[src/rtl/clkdiv_pkg.sv]
// Shared types, limits and helpers for the clkdiv_bank divider channels.
package clkdiv_pkg;

  localparam int unsigned DW_DEFAULT = 8;
  localparam int unsigned CH_MAX     = 16;

  typedef enum logic [1:0] {
    IDLE,
    RUN,
    DRAIN
  } chan_state_t;

  // Counter threshold at which clk_p goes high: ceil(n/2).
  function automatic int unsigned half_up(input int unsigned n);
    return (n >> 1) + (n & 32'd1);
  endfunction

endpackage

[src/rtl/clkdiv_chan.sv]
// One divider channel: IDLE/RUN/DRAIN FSM, period counter, clk_p, bypass select.
// CLKDIV_ODD_DUTY50_EN adds the negedge copy clk_n for 50 % duty on odd ratios.
module clkdiv_chan
  import clkdiv_pkg::*;
#(
  parameter int unsigned DW = DW_DEFAULT
) (
  input  logic          clk,
  input  logic          rst_n,
  input  logic [DW-1:0] divide,
  input  logic          enable,
  input  logic          sync,
  output logic          clkout,
  output logic          active,
  output logic          load_done
);

  chan_state_t   state, state_next;
  logic [DW-1:0] cnt, cnt_next;
  logic [DW-1:0] n_lat, n_next;
  logic [DW-1:0] l_val;
  logic          clk_p, clk_p_next;
  logic          load_next;
  logic          byp, wrap;
  logic          byp_sel;
  logic          hi, quiet;

  assign byp   = (n_lat <= DW'(1));
  assign l_val = DW'(half_up(32'(n_lat)));
  // In bypass every posedge counts as a wrap, so ratio changes land at once.
  assign wrap  = byp || (cnt == n_lat - DW'(1));

  always_comb begin
    state_next = state;
    cnt_next   = cnt;
    n_next     = n_lat;
    load_next  = 1'b0;
    clk_p_next = 1'b0;
    unique case (state)
      IDLE: begin
        cnt_next = '0;
        if (enable) begin
          state_next = RUN;
          n_next     = divide;
          load_next  = 1'b1;
        end
      end
      default: begin
        cnt_next   = wrap ? '0 : cnt + DW'(1);
        clk_p_next = !byp && (cnt >= l_val);
        if (enable) begin
          state_next = RUN;
          if (wrap && (divide != n_lat)) begin
            n_next    = divide;
            load_next = 1'b1;
          end
        end else begin
          state_next = wrap ? IDLE : DRAIN;
        end
        if ((state == RUN) && sync) begin
          cnt_next   = '0;
          clk_p_next = 1'b0;
        end
      end
    endcase
  end

  always_ff @(posedge clk or negedge rst_n) begin
    if (!rst_n) begin
      state     <= IDLE;
      cnt       <= '0;
      n_lat     <= '0;
      clk_p     <= 1'b0;
      load_done <= 1'b0;
    end else begin
      state     <= state_next;
      cnt       <= cnt_next;
      n_lat     <= n_next;
      clk_p     <= clk_p_next;
      load_done <= load_next;
    end
  end

`ifdef CLKDIV_ODD_DUTY50_EN
  logic clk_po, clk_n;

  // Odd-qualified twin of clk_p, using the ratio in force when clk_p was set,
  // so an even->odd change cannot stretch the last old-ratio pulse.
  always_ff @(posedge clk or negedge rst_n) begin
    if (!rst_n) clk_po <= 1'b0;
    else        clk_po <= clk_p_next & n_lat[0];
  end

  always_ff @(negedge clk or negedge rst_n) begin
    if (!rst_n) clk_n <= 1'b0;
    else        clk_n <= clk_po;
  end

  assign hi    = clk_p | clk_n;
  assign quiet = !clk_p && !clk_n;
`else
  assign hi    = clk_p;
  assign quiet = !clk_p;
`endif

  // Select only moves on a falling clk edge while the divided path is low.
  always_ff @(negedge clk or negedge rst_n) begin
    if (!rst_n)     byp_sel <= 1'b0;
    else if (quiet) byp_sel <= (state != IDLE) && byp;
  end

  assign clkout = byp_sel ? clk : hi;
  assign active = (state != IDLE);

endmodule

[src/rtl/clkdiv_bank.sv]
// CH independent integer clock dividers sharing one source clock and sync pulse.
// Optional build macro: CLKDIV_ODD_DUTY50_EN (50 % duty on odd ratios).
module clkdiv_bank
  import clkdiv_pkg::*;
#(
  parameter int unsigned CH = 4,
  parameter int unsigned DW = DW_DEFAULT
) (
  input  logic             clk,
  input  logic             rst_n,
  input  logic [CH*DW-1:0] divide_in,
  input  logic [CH-1:0]    enable,
  input  logic             sync,
  output logic [CH-1:0]    clkout,
  output logic [CH-1:0]    active,
  output logic [CH-1:0]    load_done
);

  for (genvar c = 0; c < CH; c++) begin : g_chan
    clkdiv_chan #(
      .DW(DW)
    ) u_chan (
      .clk       (clk),
      .rst_n     (rst_n),
      .divide    (divide_in[c*DW +: DW]),
      .enable    (enable[c]),
      .sync      (sync),
      .clkout    (clkout[c]),
      .active    (active[c]),
      .load_done (load_done[c])
    );
  end

endmodule

[config.mk]
export PLATFORM = ihp-sg13g2
export DESIGN_NAME = clkdiv_bank
export DESIGN_NICKNAME = d
export VERILOG_FILES = /design/src/rtl/clkdiv_pkg.sv /design/src/rtl/clkdiv_chan.sv /design/src/rtl/clkdiv_bank.sv
export SDC_FILE = /design/constraint.sdc
export NUM_CORES = 1
export LEC_CHECK = 0
export BUFFER_PORTS_ARGS = -buffer_cell sg13g2_buf_2
export CORE_MARGIN = 20
export CORE_UTILIZATION = 45
export CTS_BUF_LIST = sg13g2_buf_2 sg13g2_buf_4 sg13g2_buf_8
export CTS_CLUSTER_SIZE = 5
export DETAILED_ROUTE_END_ITERATION = 12
export RECOVER_POWER = 100
export SLEW_MARGIN = 10
export SYNTH_ARGS = -nofsm -noshare
export SYNTH_HDL_FRONTEND = slang
export SYNTH_HIERARCHICAL = 1
export SYNTH_SLANG_ARGS = --single-unit
[constraint.sdc]
create_clock -name clk -period 1.9 [get_ports clk]
set_clock_uncertainty 0.2 [all_clocks]
set_input_delay 0.19 -clock clk [delete_from_list [all_inputs] [get_ports clk]]
set_output_delay 0.19 -clock clk [all_outputs]
set_load 0.1 [all_outputs]
Word-level counts from Yosys, hierarchy flattened
Cells that the tools add are included.
{"block": "op_classes", "n_addsub": 12, "n_mul": 0, "div": 0, "n_lt_le_gt_ge": 8, "eq_ne": 16, "shift": 0, "muxes": 72, "bitwise_logic": 0, "reduce_logical": 40}
{"op": "two-way mux 8 bit", "n": 28}
{"op": "adder 7 x 1 -> 8 bit", "n": 4}
{"op": "adder 8 x 1 -> 8 bit (second input constant)", "n": 4}
{"op": "== test 8 bit", "n": 4}
{"op": "greater-or-equal comparator 8 bit", "n": 4}
{"op": "less-or-equal comparator 8 x 1 -> 1 bit (second input constant)", "n": 4}
{"op": "two-way mux 2 bit", "n": 16}
{"op": "inequality test 8 bit", "n": 4}
{"op": "subtractor 8 x 1 -> 8 bit (second input constant)", "n": 4}
{"op": "two-way mux 1 bit", "n": 28}
{"op": "logical AND 1 bit", "n": 16}
{"op": "nonzero test 2 bit", "n": 8}
{"op": "== test 2 x 1 -> 1 bit (second input constant)", "n": 4}
{"op": "logical NOT 2 bit", "n": 4}
{"op": "inequality test 2 bit (second input constant)", "n": 4}
{"op": "AND reduction 2 bit", "n": 4}
{"op": "logical NOT 1 bit", "n": 4}
{"op": "logical OR 1 bit", "n": 4}
{"block": "word_totals", "ff_bits": 84, "latchBits": 0, "mem_bits_rw": 0, "rom_bits": 0, "out_inout_bits": 12, "mem_count": 0}

Logic depth before layout (Yosys ltp)
Gate-level depths: netlist of run 1.
{"block": "depth", "word_depth": 7, "ltp_mapped": 9, "depth_no_buf": 7}

Hierarchy
The synthesis of run 1 kept the hierarchy.
{"mod": "clkdiv_chan (g_chan[0].u_chan ...)", "n_inst": 3, "cells_each": 171, "area_each_um2": 2746.9, "seq_area_each_um2": 1028.8}
{"mod": "clkdiv_chan (g_chan[3].u_chan)", "n_inst": 1, "cells_each": 194, "area_each_um2": 2868.5, "seq_area_each_um2": 1028.8}

==> run summary, run 1 <==
I/O pins -> 51
hpwl dp -> 15.36 mm
leakage -> 758.2 nW
Yosys cell types -> 35
CTS clk-pin slew, worst paths -> 30 ps
Least-Margin Pin Slew -> 428.7 ps
final hold vios -> 0
Syn Inst Count -> 707
final instance area -> 12820 µm²
initial antenna violation count -> 0
Netlist Area Pre-Place -> 11110 µm²
DRC errors left -> 0
R2R cell count -> 9
Synth Flop Type -> dfrbpq_1
Util after Layout -> 0.5403
Layout Nets -> 901
Initial Util -> 0.4681
hold crit path type -> in -> reg
cell row count -> 40
Synth Area per Inst -> 15.71 µm²
Worst Path Required -> 1510 ps
Pwr per Cell Area -> 456.0 nW/µm²
Max IR drop VDD -> 4.728 mV
status -> complete, but fails checks
syn nets -> 746
Setup Crit Path Kind -> reg -> out
DRT antenna net count -> 0
sequential-to-total area share from yosys stat -> 0.3704
RSZ-0062 raised after global routing -> yes
most frequent cells after synthesis -> dfrbpq_1, nor2_1, xor2_1
dpl ws -> 8.438 ps
core area -> 23730 µm²
total global routing overflow -> 0
pins over their fanout limit -> 1
n_taps -> 0
share of cells above drive strength 1 -> 0.1216
Final WS setup -> -248.8 ps
count of final setup violators -> 5
largest net degree at the start of global routing -> 17
area grow syn2layout -> 15.42%
hold endpoint -> g_chan[0].u_chan/clk_p
crit end category -> primary output
die area -> 38860 µm²
post-synth top area share -> 0.3704
GR Util All Layers -> 0.07004
YS warnings -> 7
Die H -> 197.1 µm
fin. max-slew vios -> 0
DR vias -> 5276
FF+latch count, synth -> 84
DR pass1 iterations -> 4
clock tree from TritonCTS -> done
die width -> 197.1 µm
reg2reg end -> g_chan[2].u_chan/n_lat[2]
failing checks -> fanout limit, setup timing
Area after DPL -> 11510 µm²
Clock Latency Late Sink -> 290 ps
PortBufs -> 50
WL per Instance -> 22.97 µm
relative max-transition margin -> 0.8290
Yosys top cell by area -> dfrbpq_1
min-delay src -> sync
diode count -> 0
WL final -> 20.03 mm
Fin Setup TNS -> -987.6 ps
hold path depth -> 5
Worst R2R Setup Slack -> -10 ps
global-route wire length before repair -> 32.62 mm
vias in the first global route -> 5361
iteration-0 DRC count of the detailed router -> 233
CP Launch Type -> flip-flop
worst-path fanout max -> 2
RePlAce Congestion -> 0.4977
vias per cell -> 6.050
most common cell in the netlist -> dfrbpq_1
critical path arrival -> 1760 ps
largest cells by area after synthesis -> dfrbpq_1, xor2_1, xnor2_1
worst r2r src -> g_chan[2].u_chan/n_lat[1]
max_cap viols -> 0
[placed cells by master (no fill, tap or decap), types with 4 or more instances in the layout]
cell type	Yosys	layout
a21oi_1	29	28
a21oi_2	3	4
a221oi_1	11	11
a22oi_1	10	10
and2_1	22	22
and3_1	11	11
buf_1	10	92
buf_2	7	42
buf_4	12	6
buf_8	20	24
dfrbpq_1	84	81
dlygate4sd3_1	0	36
inv_1	42	51
mux2_1	35	31
mux2_2	0	4
nand2_1	40	39
nand2b_1	7	7
nand3_1	38	38
nand3b_1	14	14
nand4_1	19	19
nor2_1	62	62
nor2b_1	18	18
nor3_1	8	8
nor3_2	7	7
nor4_1	17	15
nor4_2	4	6
o21ai_1	35	35
or2_1	15	15
or3_1	4	4
or4_1	6	6
xnor2_1	52	52
xor2_1	57	57
[flip-flops by register name, summed over array words and instances, names as in the netlist]
| signal | flops |
|---|---|
| g_chan.u_chan/clk_p | 4 |
| g_chan.u_chan/n_lat | 32 |
| g_chan.u_chan/load_done | 4 |
| g_chan.u_chan/cnt | 32 |
| g_chan.u_chan/state | 8 |
| g_chan.u_chan/byp_sel | 4 |
[layer usage]
| layer | vias up | track usage | routed length [µm] |
|---|---|---|---|
| Metal1 | 2789 | - | - |
| Metal2 | 2380 | 0.1809 | 11190 |
| Metal3 | 107 | 0.1071 | 8360 |
| Metal4 | 0 | 0.0006847 | 477 |
| Metal5 | - | 0 | 0 |
[layout make-up]
cell class	count	area, µm²
clock inverters	16	87.09
inverters	38	212.3
repair buffers	177	1747
flip-flops and latches	84	4121
multi-input cells	532	6022
clock buffers	25	633.2
fillers	1324	10910
[per-stage QoR]
stage | instances | hold slack, ps | power (mW)
after floorplan | 707 | 48.72 | 4.277
after global placement | 795 | 78.82 | 4.360
after detailed placement | 795 | 83.07 | 4.420
after CTS | 868 | 66.13 | 5.869
after global routing | 872 | 89.30 | 6.156
final | 872 | 73.71 | 5.847
[worst max-delay path by stage]
stage	cells after the start	from	to
final	2	g_chan[3].u_chan/byp_sel	clkout[3]
after global routing	2	g_chan[3].u_chan/byp_sel	clkout[3]
after CTS	2	g_chan[3].u_chan/byp_sel	clkout[3]
after detailed placement	9	g_chan[3].u_chan/n_lat[2]	g_chan[3].u_chan/n_lat[1]
after global placement	2	g_chan[3].u_chan/byp_sel	clkout[3]
after floorplan	5	g_chan[3].u_chan/n_lat[6]	g_chan[3].u_chan/byp_sel
[worst max-delay path, stage by stage, from the launching register on]
cell and delay (ps):
dfrbpq_1 180, mux2_2 200, buf_16 100
[power breakdown]
group | internal (mW) | switching, mW | total [mW]
Combinational | 0.755 | 0.849 | 1.60
Clock | 0.846 | 0.573 | 1.42
Sequential | 2.68 | 0.146 | 2.82
[cell families (layout without fill, tap and decap cells)]
kind of cell / Yosys count / count (layout) / share of synthesized area
xor+xnor: 109 / 109 / 0.1424
simple gates: 297 / 297 / 0.2551
flops: 84 / 84 / 0.3704
mux: 35 / 35 / 0.05716
buf+inv: 91 / 256 / 0.09097
compound gates: 91 / 91 / 0.08391
[timing repair]
item	4_1_cts	5_1_grt
hold buffers	36	0
pin swaps	1	8
resized for setup	10	24
endpoints found under the setup margin	8	43
hold endpoints to repair	42	0
setup buffers	4	4
Note: power is estimated with default switching activity, not from simulation.
==> run 2, diff against run 1 <==
--- a/config.mk
+++ b/config.mk
@@ -6,12 +6,13 @@
 export NUM_CORES = 1
 export LEC_CHECK = 0
 export BUFFER_PORTS_ARGS = -buffer_cell sg13g2_buf_2
+export CAP_MARGIN = 10
 export CORE_MARGIN = 20
 export CORE_UTILIZATION = 45
 export CTS_BUF_LIST = sg13g2_buf_2 sg13g2_buf_4 sg13g2_buf_8
 export CTS_CLUSTER_SIZE = 5
 export DETAILED_ROUTE_END_ITERATION = 12
-export RECOVER_POWER = 100
+export GPL_TIMING_DRIVEN = 0
 export SLEW_MARGIN = 10
 export SYNTH_ARGS = -nofsm -noshare
 export SYNTH_HDL_FRONTEND = slang
==> run 2 against run 1 <==
  * The flow still finishes with violations (fanout limit, setup timing)
  * Non-clock buffer count is 51 higher
  * Register-to-register slack worse by 70 ps
  * Worst hold slack worse by 5.5 ps
  * Total power rose by 9.2%
  * Critical path type unchanged
  * Highest routed layer unchanged
==> run summary, run 2 (synthesis results as in run 1) <==
status -> complete, but fails checks
failing checks -> fanout limit, setup timing
GR Util All Layers -> 0.07641 (+0.006372)
critical path arrival -> 1760 ps (about the same)
worst-path fanout max -> 2 (unchanged)
crit end category -> primary output
DRT antenna net count -> 0 (unchanged)
relative max-transition margin -> 0.8900 (+0.06095)
DR vias -> 5551 (+5.2%)
largest net degree at the start of global routing -> 17 (unchanged)
n_taps -> 0 (unchanged)
cell row count -> 40 (unchanged)
fillers -> 1260 (-4.8%)
CP cell instances -> mux2_2 > buf_16
I/O pins -> 51 (unchanged)
Die H -> 197.1 µm (unchanged)
hold endpoint -> g_chan[0].u_chan/clk_p
commonest cells after routing, fill and taps aside -> buf_1, buf_2, dfrbpq_1, nor2_1, xor2_1
Max IR drop VDD -> 7.637 mV (+62%)
pins over their fanout limit -> 1 (unchanged)
Setup Crit Path Kind -> reg -> out
core area -> 23730 µm² (unchanged)
Initial Util -> 0.4681 (unchanged)
CP max-delay cell -> mux2_2
Layout Nets -> 952 (+5.7%)
fin. max-slew vios -> 0 (unchanged)
Least-Margin Pin Slew -> 275.8 ps (-152.8 ps)
hold crit path type -> in -> reg
share of cells above drive strength 1 -> 0.2186 (+0.09706)
Final WS setup -> -253.6 ps (-4.768 ps)
hold path depth -> 5 (unchanged)
CP Launch Type -> flip-flop
register area -> 4150 µm² (+0.70%)
vias in the first global route -> 5533 (+3.2%)
worst hold slack -> 68.26 ps (-5.454 ps)
total global routing overflow -> 0 (unchanged)
min-delay src -> sync
Clock Latency Late Sink -> 300 ps (about the same)
clock tree from TritonCTS -> done
worst r2r src -> g_chan[1].u_chan/n_lat[1]
Worst Path Required -> 1510 ps (about the same)
WL per Instance -> 23.87 µm (+3.9%)
CTS clk-pin slew, worst paths -> 30 ps (about the same)
initial antenna violation count -> 0 (unchanged)
leading registers by flop count -> g_chan.u_chan/cnt x32, g_chan.u_chan/n_lat x32, g_chan.u_chan/state x8
RePlAce Congestion -> 0.4959 (-0.36%)
leading cell type in the layout, fill and taps excluded -> buf_1
die area -> 38860 µm² (unchanged)
diode count -> 0 (unchanged)
WL final -> 22.05 mm (+10%)
R2R cell count -> 6 (-3)
max_cap viols -> 0 (unchanged)
count of final setup violators -> 6 (+1)
Pwr per Cell Area -> 451.7 nW/µm² (-0.95%)
iteration-0 DRC count of the detailed router -> 317 (+36%)
Largest stage delay, worst path -> 200 ps (about the same)
reg2reg end -> g_chan[1].u_chan/byp_sel
DRC errors left -> 0 (unchanged)
RSZ-0062 raised after global routing -> yes
die width -> 197.1 µm (unchanged)
Worst R2R Setup Slack -> -80 ps (-70 ps)
DR pass1 iterations -> 4 (unchanged)
area grow syn2layout -> 27.31%
leakage -> 707.1 nW (-6.7%)
area of the multi-input gates -> 6115 µm² (+1.5%)
dpl ws -> -342.7 ps (-351.2 ps)
vias per cell -> 6.008 (-0.71%)
global-route wire length before repair -> 34.77 mm (+6.6%)
PortBufs -> 50 (unchanged)
hpwl dp -> 15.50 mm (+0.95%)
final hold vios -> 0 (unchanged)
==> run 2: cell types whose count changed in the layout (fill, tap and decap cells not counted), sizes merged <==
cell and change:
buf +52
==> run 2: final cells by class <==
class,count,area share
Timing Repair Buffer,193,0.1668
Multi-Input combinational cell,532,0.4323
Buffer,35,0.03913
Sequential cell,84,0.2934
Clock buffer,26,0.04695
Inverter,38,0.01527
Clock inverter,16,0.006158
==> run 2: per-layer routing <==
metal,wire (µm),vias up,global-route usage
Metal1,-,2898,-
Metal2,12460,2488,0.2043
Metal3,8700,165,0.1108
Metal4,889,0,0.001598
Metal5,0,-,0
==> run 2: worst max-delay path by stage <==
stage                              start                  endpoint  slack (ps)  cells past startpoint
2_1_floorplan  g_chan[3].u_chan/n_lat[6]  g_chan[3].u_chan/byp_sel         -60                      5
3_3_place_gp                       rst_n  g_chan[3].u_chan/byp_sel        -760                      1
3_5_place_dp   g_chan[3].u_chan/n_lat[6]  g_chan[3].u_chan/byp_sel        -340                      6
4_1_cts         g_chan[1].u_chan/byp_sel                 clkout[1]        -290                      2
5_1_grt         g_chan[1].u_chan/byp_sel                 clkout[1]        -330                      2
6_report        g_chan[1].u_chan/byp_sel                 clkout[1]        -250                      2
==> run 2: power by group <==
group	total, mW	internal (mW)	switching, mW
Combinational	2.09	1.15	0.940
Clock	1.43	0.858	0.575
Sequential	2.87	2.69	0.174
==> run 2: per-stage QoR <==
stage	total power [mW]	area (µm²)	instances	util	TNS [ps]
after detailed placement	4.670	11960	803	0.5038	-5760
after CTS	6.342	13820	904	0.5823	-1267
after floorplan	4.277	11170	707	-	-128.0
final	6.388	14140	924	0.5959	-1121
after global placement	4.549	11620	757	0.4898	-3499
after global routing	6.714	14140	924	0.5959	-1598
==> run 2: repair_timing <==
action	CTS	global route
endpoints found under the hold margin	41	0
setup endpoints to repair	40	49
resized for setup	94	39
pin swaps	18	21
setup buffers	43	26
hold buffers	36	0
==> run 2: critical path, delay by kind of cell (launching register included) <==
kind | cells | cell delay (ps)
buffers and inverters | 1 | 100
DFF | 1 | 180
muxes | 1 | 200
==> run 3, diff against run 2 <==
--- a/config.mk
+++ b/config.mk
@@ -13,6 +13,7 @@
 export CTS_CLUSTER_SIZE = 5
 export DETAILED_ROUTE_END_ITERATION = 12
 export GPL_TIMING_DRIVEN = 0
+export RECOVER_POWER = 50
 export SLEW_MARGIN = 10
 export SYNTH_ARGS = -nofsm -noshare
 export SYNTH_HDL_FRONTEND = slang
==> run 3 against run 2 <==
  * The run still ends with fanout limit, setup timing unresolved
  * Combinational power about the same
  * Via count rose by 0.81%
  * Critical endpoint unchanged
  * Largest cell class unchanged
  * Register-to-register slack barely moved
==> run summary, run 3 (synthesis results as in run 1) <==
status -> complete, but fails checks
failing checks -> fanout limit, setup timing
RSZ-0062 raised after global routing -> yes
count of final setup violators -> 8 (+2)
cell row count -> 40 (unchanged)
Final WS setup -> -254.2 ps (-0.5950 ps)
CP cell instances -> mux2_2 > buf_16
hold crit path type -> in -> reg
CP delay by family, top -> multiplexers
leakage -> 706.7 nW (about the same)
CP max-delay cell -> mux2_2
area of the multi-input gates -> 6115 µm² (unchanged)
max_cap viols -> 0 (unchanged)
RePlAce Congestion -> 0.4959 (unchanged)
DRC errors left -> 0 (unchanged)
pins over their fanout limit -> 1 (unchanged)
Fin Setup TNS -> -1147 ps (-25.43 ps)
relative max-transition margin -> 0.8900 (about the same)
Setup Crit Path Kind -> reg -> out
GR Util All Layers -> 0.07641 (unchanged)
Seq pwr share -> 0.449 (about the same)
DRT antenna net count -> 0 (unchanged)
die width -> 197.1 µm (unchanged)
combinational share of power -> 0.326 (about the same)
Worst Path Required -> 1510 ps (about the same)
commonest cells after routing, fill and taps aside -> buf_1, dfrbpq_1, buf_2, nor2_1, xor2_1
vias in the first global route -> 5533 (unchanged)
Worst path depth -> 2 (unchanged)
switching part of the total -> 0.2641 (about the same)
leading cell type in the layout, fill and taps excluded -> buf_1
final hold vios -> 0 (unchanged)
I/O pins -> 51 (unchanged)
vias per cell -> 6.056 (+0.81%)
Clock Latency Late Sink -> 300 ps (about the same)
clock power share -> 0.224 (about the same)
clock tree from TritonCTS -> done
diode count -> 0 (unchanged)
Layout Nets -> 952 (unchanged)
fin. max-slew vios -> 0 (unchanged)
worst r2r src -> g_chan[1].u_chan/n_lat[1]
Least-Margin Pin Slew -> 275.8 ps (-0.01931 ps)
worst-path fanout max -> 2 (unchanged)
fillers -> 1263 (+0.24%)
global-route wire length before repair -> 34.77 mm (unchanged)
min-delay src -> sync
leading registers by flop count -> g_chan.u_chan/cnt x32, g_chan.u_chan/n_lat x32, g_chan.u_chan/state x8
DR vias -> 5596 (+0.81%)
Die H -> 197.1 µm (unchanged)
largest net degree at the start of global routing -> 17 (unchanged)
register area -> 4150 µm² (unchanged)
hpwl dp -> 15.50 mm (unchanged)
Buffers & Inverters on Critical Path -> 1 (unchanged)
total global routing overflow -> 0 (unchanged)
initial antenna violation count -> 0 (unchanged)
die area -> 38860 µm² (unchanged)
hold endpoint -> g_chan[0].u_chan/clk_p
share of cells above drive strength 1 -> 0.2121 (-0.006494)
worst setup path start -> g_chan[1].u_chan/byp_sel
Pwr per Cell Area -> 451.7 nW/µm² (about the same)
crit end category -> primary output
iteration-0 DRC count of the detailed router -> 293 (-7.6%)
Worst R2R Setup Slack -> -80 ps (about the same)
WL final -> 22.02 mm (-0.14%)
internal power -> 4.697 mW (about the same)
DR pass1 iterations -> 4 (unchanged)
R2R cell count -> 6 (unchanged)
reg2reg end -> g_chan[1].u_chan/byp_sel
critical path arrival -> 1760 ps (about the same)
WL per Instance -> 23.83 µm (-0.14%)
Initial Util -> 0.4681 (unchanged)
CP Launch Type -> flip-flop
n_taps -> 0 (unchanged)
Largest stage delay, worst path -> 200 ps (about the same)
Max IR drop VDD -> 7.612 mV (-0.34%)
Net Switching -> 1.686 mW (-0.15%)
core area -> 23730 µm² (unchanged)
area grow syn2layout -> 27.21% (about the same)
Util after Layout -> 0.5955 (about the same)
CTS clk-pin slew, worst paths -> 30 ps (about the same)
hold path depth -> 5 (unchanged)
PortBufs -> 50 (unchanged)
-- run 3: cell types whose count changed in the layout (fill, tap and decap cells not counted) --
cell	change
buf_1	+6
buf_2	-6
-- run 3: layer usage --
metal   vias up  part of all wire  wire length [µm]  track usage
Metal4        4             0.043               937     0.001598
Metal3      173              0.39              8624       0.1108
Metal5        -            0.0018                40            0
Metal1     2898                 -                 -            -
Metal2     2521              0.56             12420       0.2043
-- run 3: power by group through the flow --
stage,sequential (mW),combinational [mW],clock [mW]
after floorplan,2.84,1.40,0.0353
after global placement,2.84,1.67,0.0379
after detailed placement,2.84,1.79,0.0379
after CTS,2.86,2.01,1.47
after global routing,2.89,2.25,1.57
final,2.87,2.08,1.43
-- run 3: worst reg2reg max path, stage by stage (launching register included) --
cell	delay, ps
dfrbpq_2	190
buf_8	80
buf_16	70
nor4_2	100
and2_2	150
nand2_2	50
o21ai_1	90
-- run 3: worst max-delay path by stage --
stage,end
CTS,clkout[1]
global route,clkout[1]
finish,clkout[1]
floorplan,g_chan[3].u_chan/byp_sel
detailed placement,g_chan[3].u_chan/byp_sel
global placement,g_chan[3].u_chan/byp_sel
-- run 3: per-stage QoR --
| stage | instances | power [mW] | setup slack, ps | instance area (µm²) | hold WS, ps |
|---|---|---|---|---|---|
| 2_1_floorplan | 707 | 4.277 | -59.61 | 11170 | 48.72 |
| 3_3_place_gp | 757 | 4.549 | -764.3 | 11620 | 78.50 |
| 3_5_place_dp | 803 | 4.670 | -342.7 | 11960 | 83.60 |
| 4_1_cts | 904 | 6.342 | -287.6 | 13820 | 68.51 |
| 5_1_grt | 924 | 6.712 | -326.5 | 14130 | 104.8 |
| 6_report | 924 | 6.384 | -254.2 | 14130 | 68.81 |
-- run 3: final cells by class --
type / instances / share of cell area
Sequential cell: 84 / 0.2936
Clock inverter: 16 / 0.006163
Inverter: 38 / 0.01528
Clock buffer: 26 / 0.04699
Buffer: 35 / 0.03916
Multi-Input combinational cell: 532 / 0.4327
Timing Repair Buffer: 193 / 0.1661
-- run 3: timing repair --
action                                 4_1_cts  5_1_grt
endpoints found under the hold margin       41        0
setup buffers                               43       26
gates resized for setup                     94       39
hold buffers                                36        0
pin swaps                                   18       21
setup endpoints to repair                   40       49
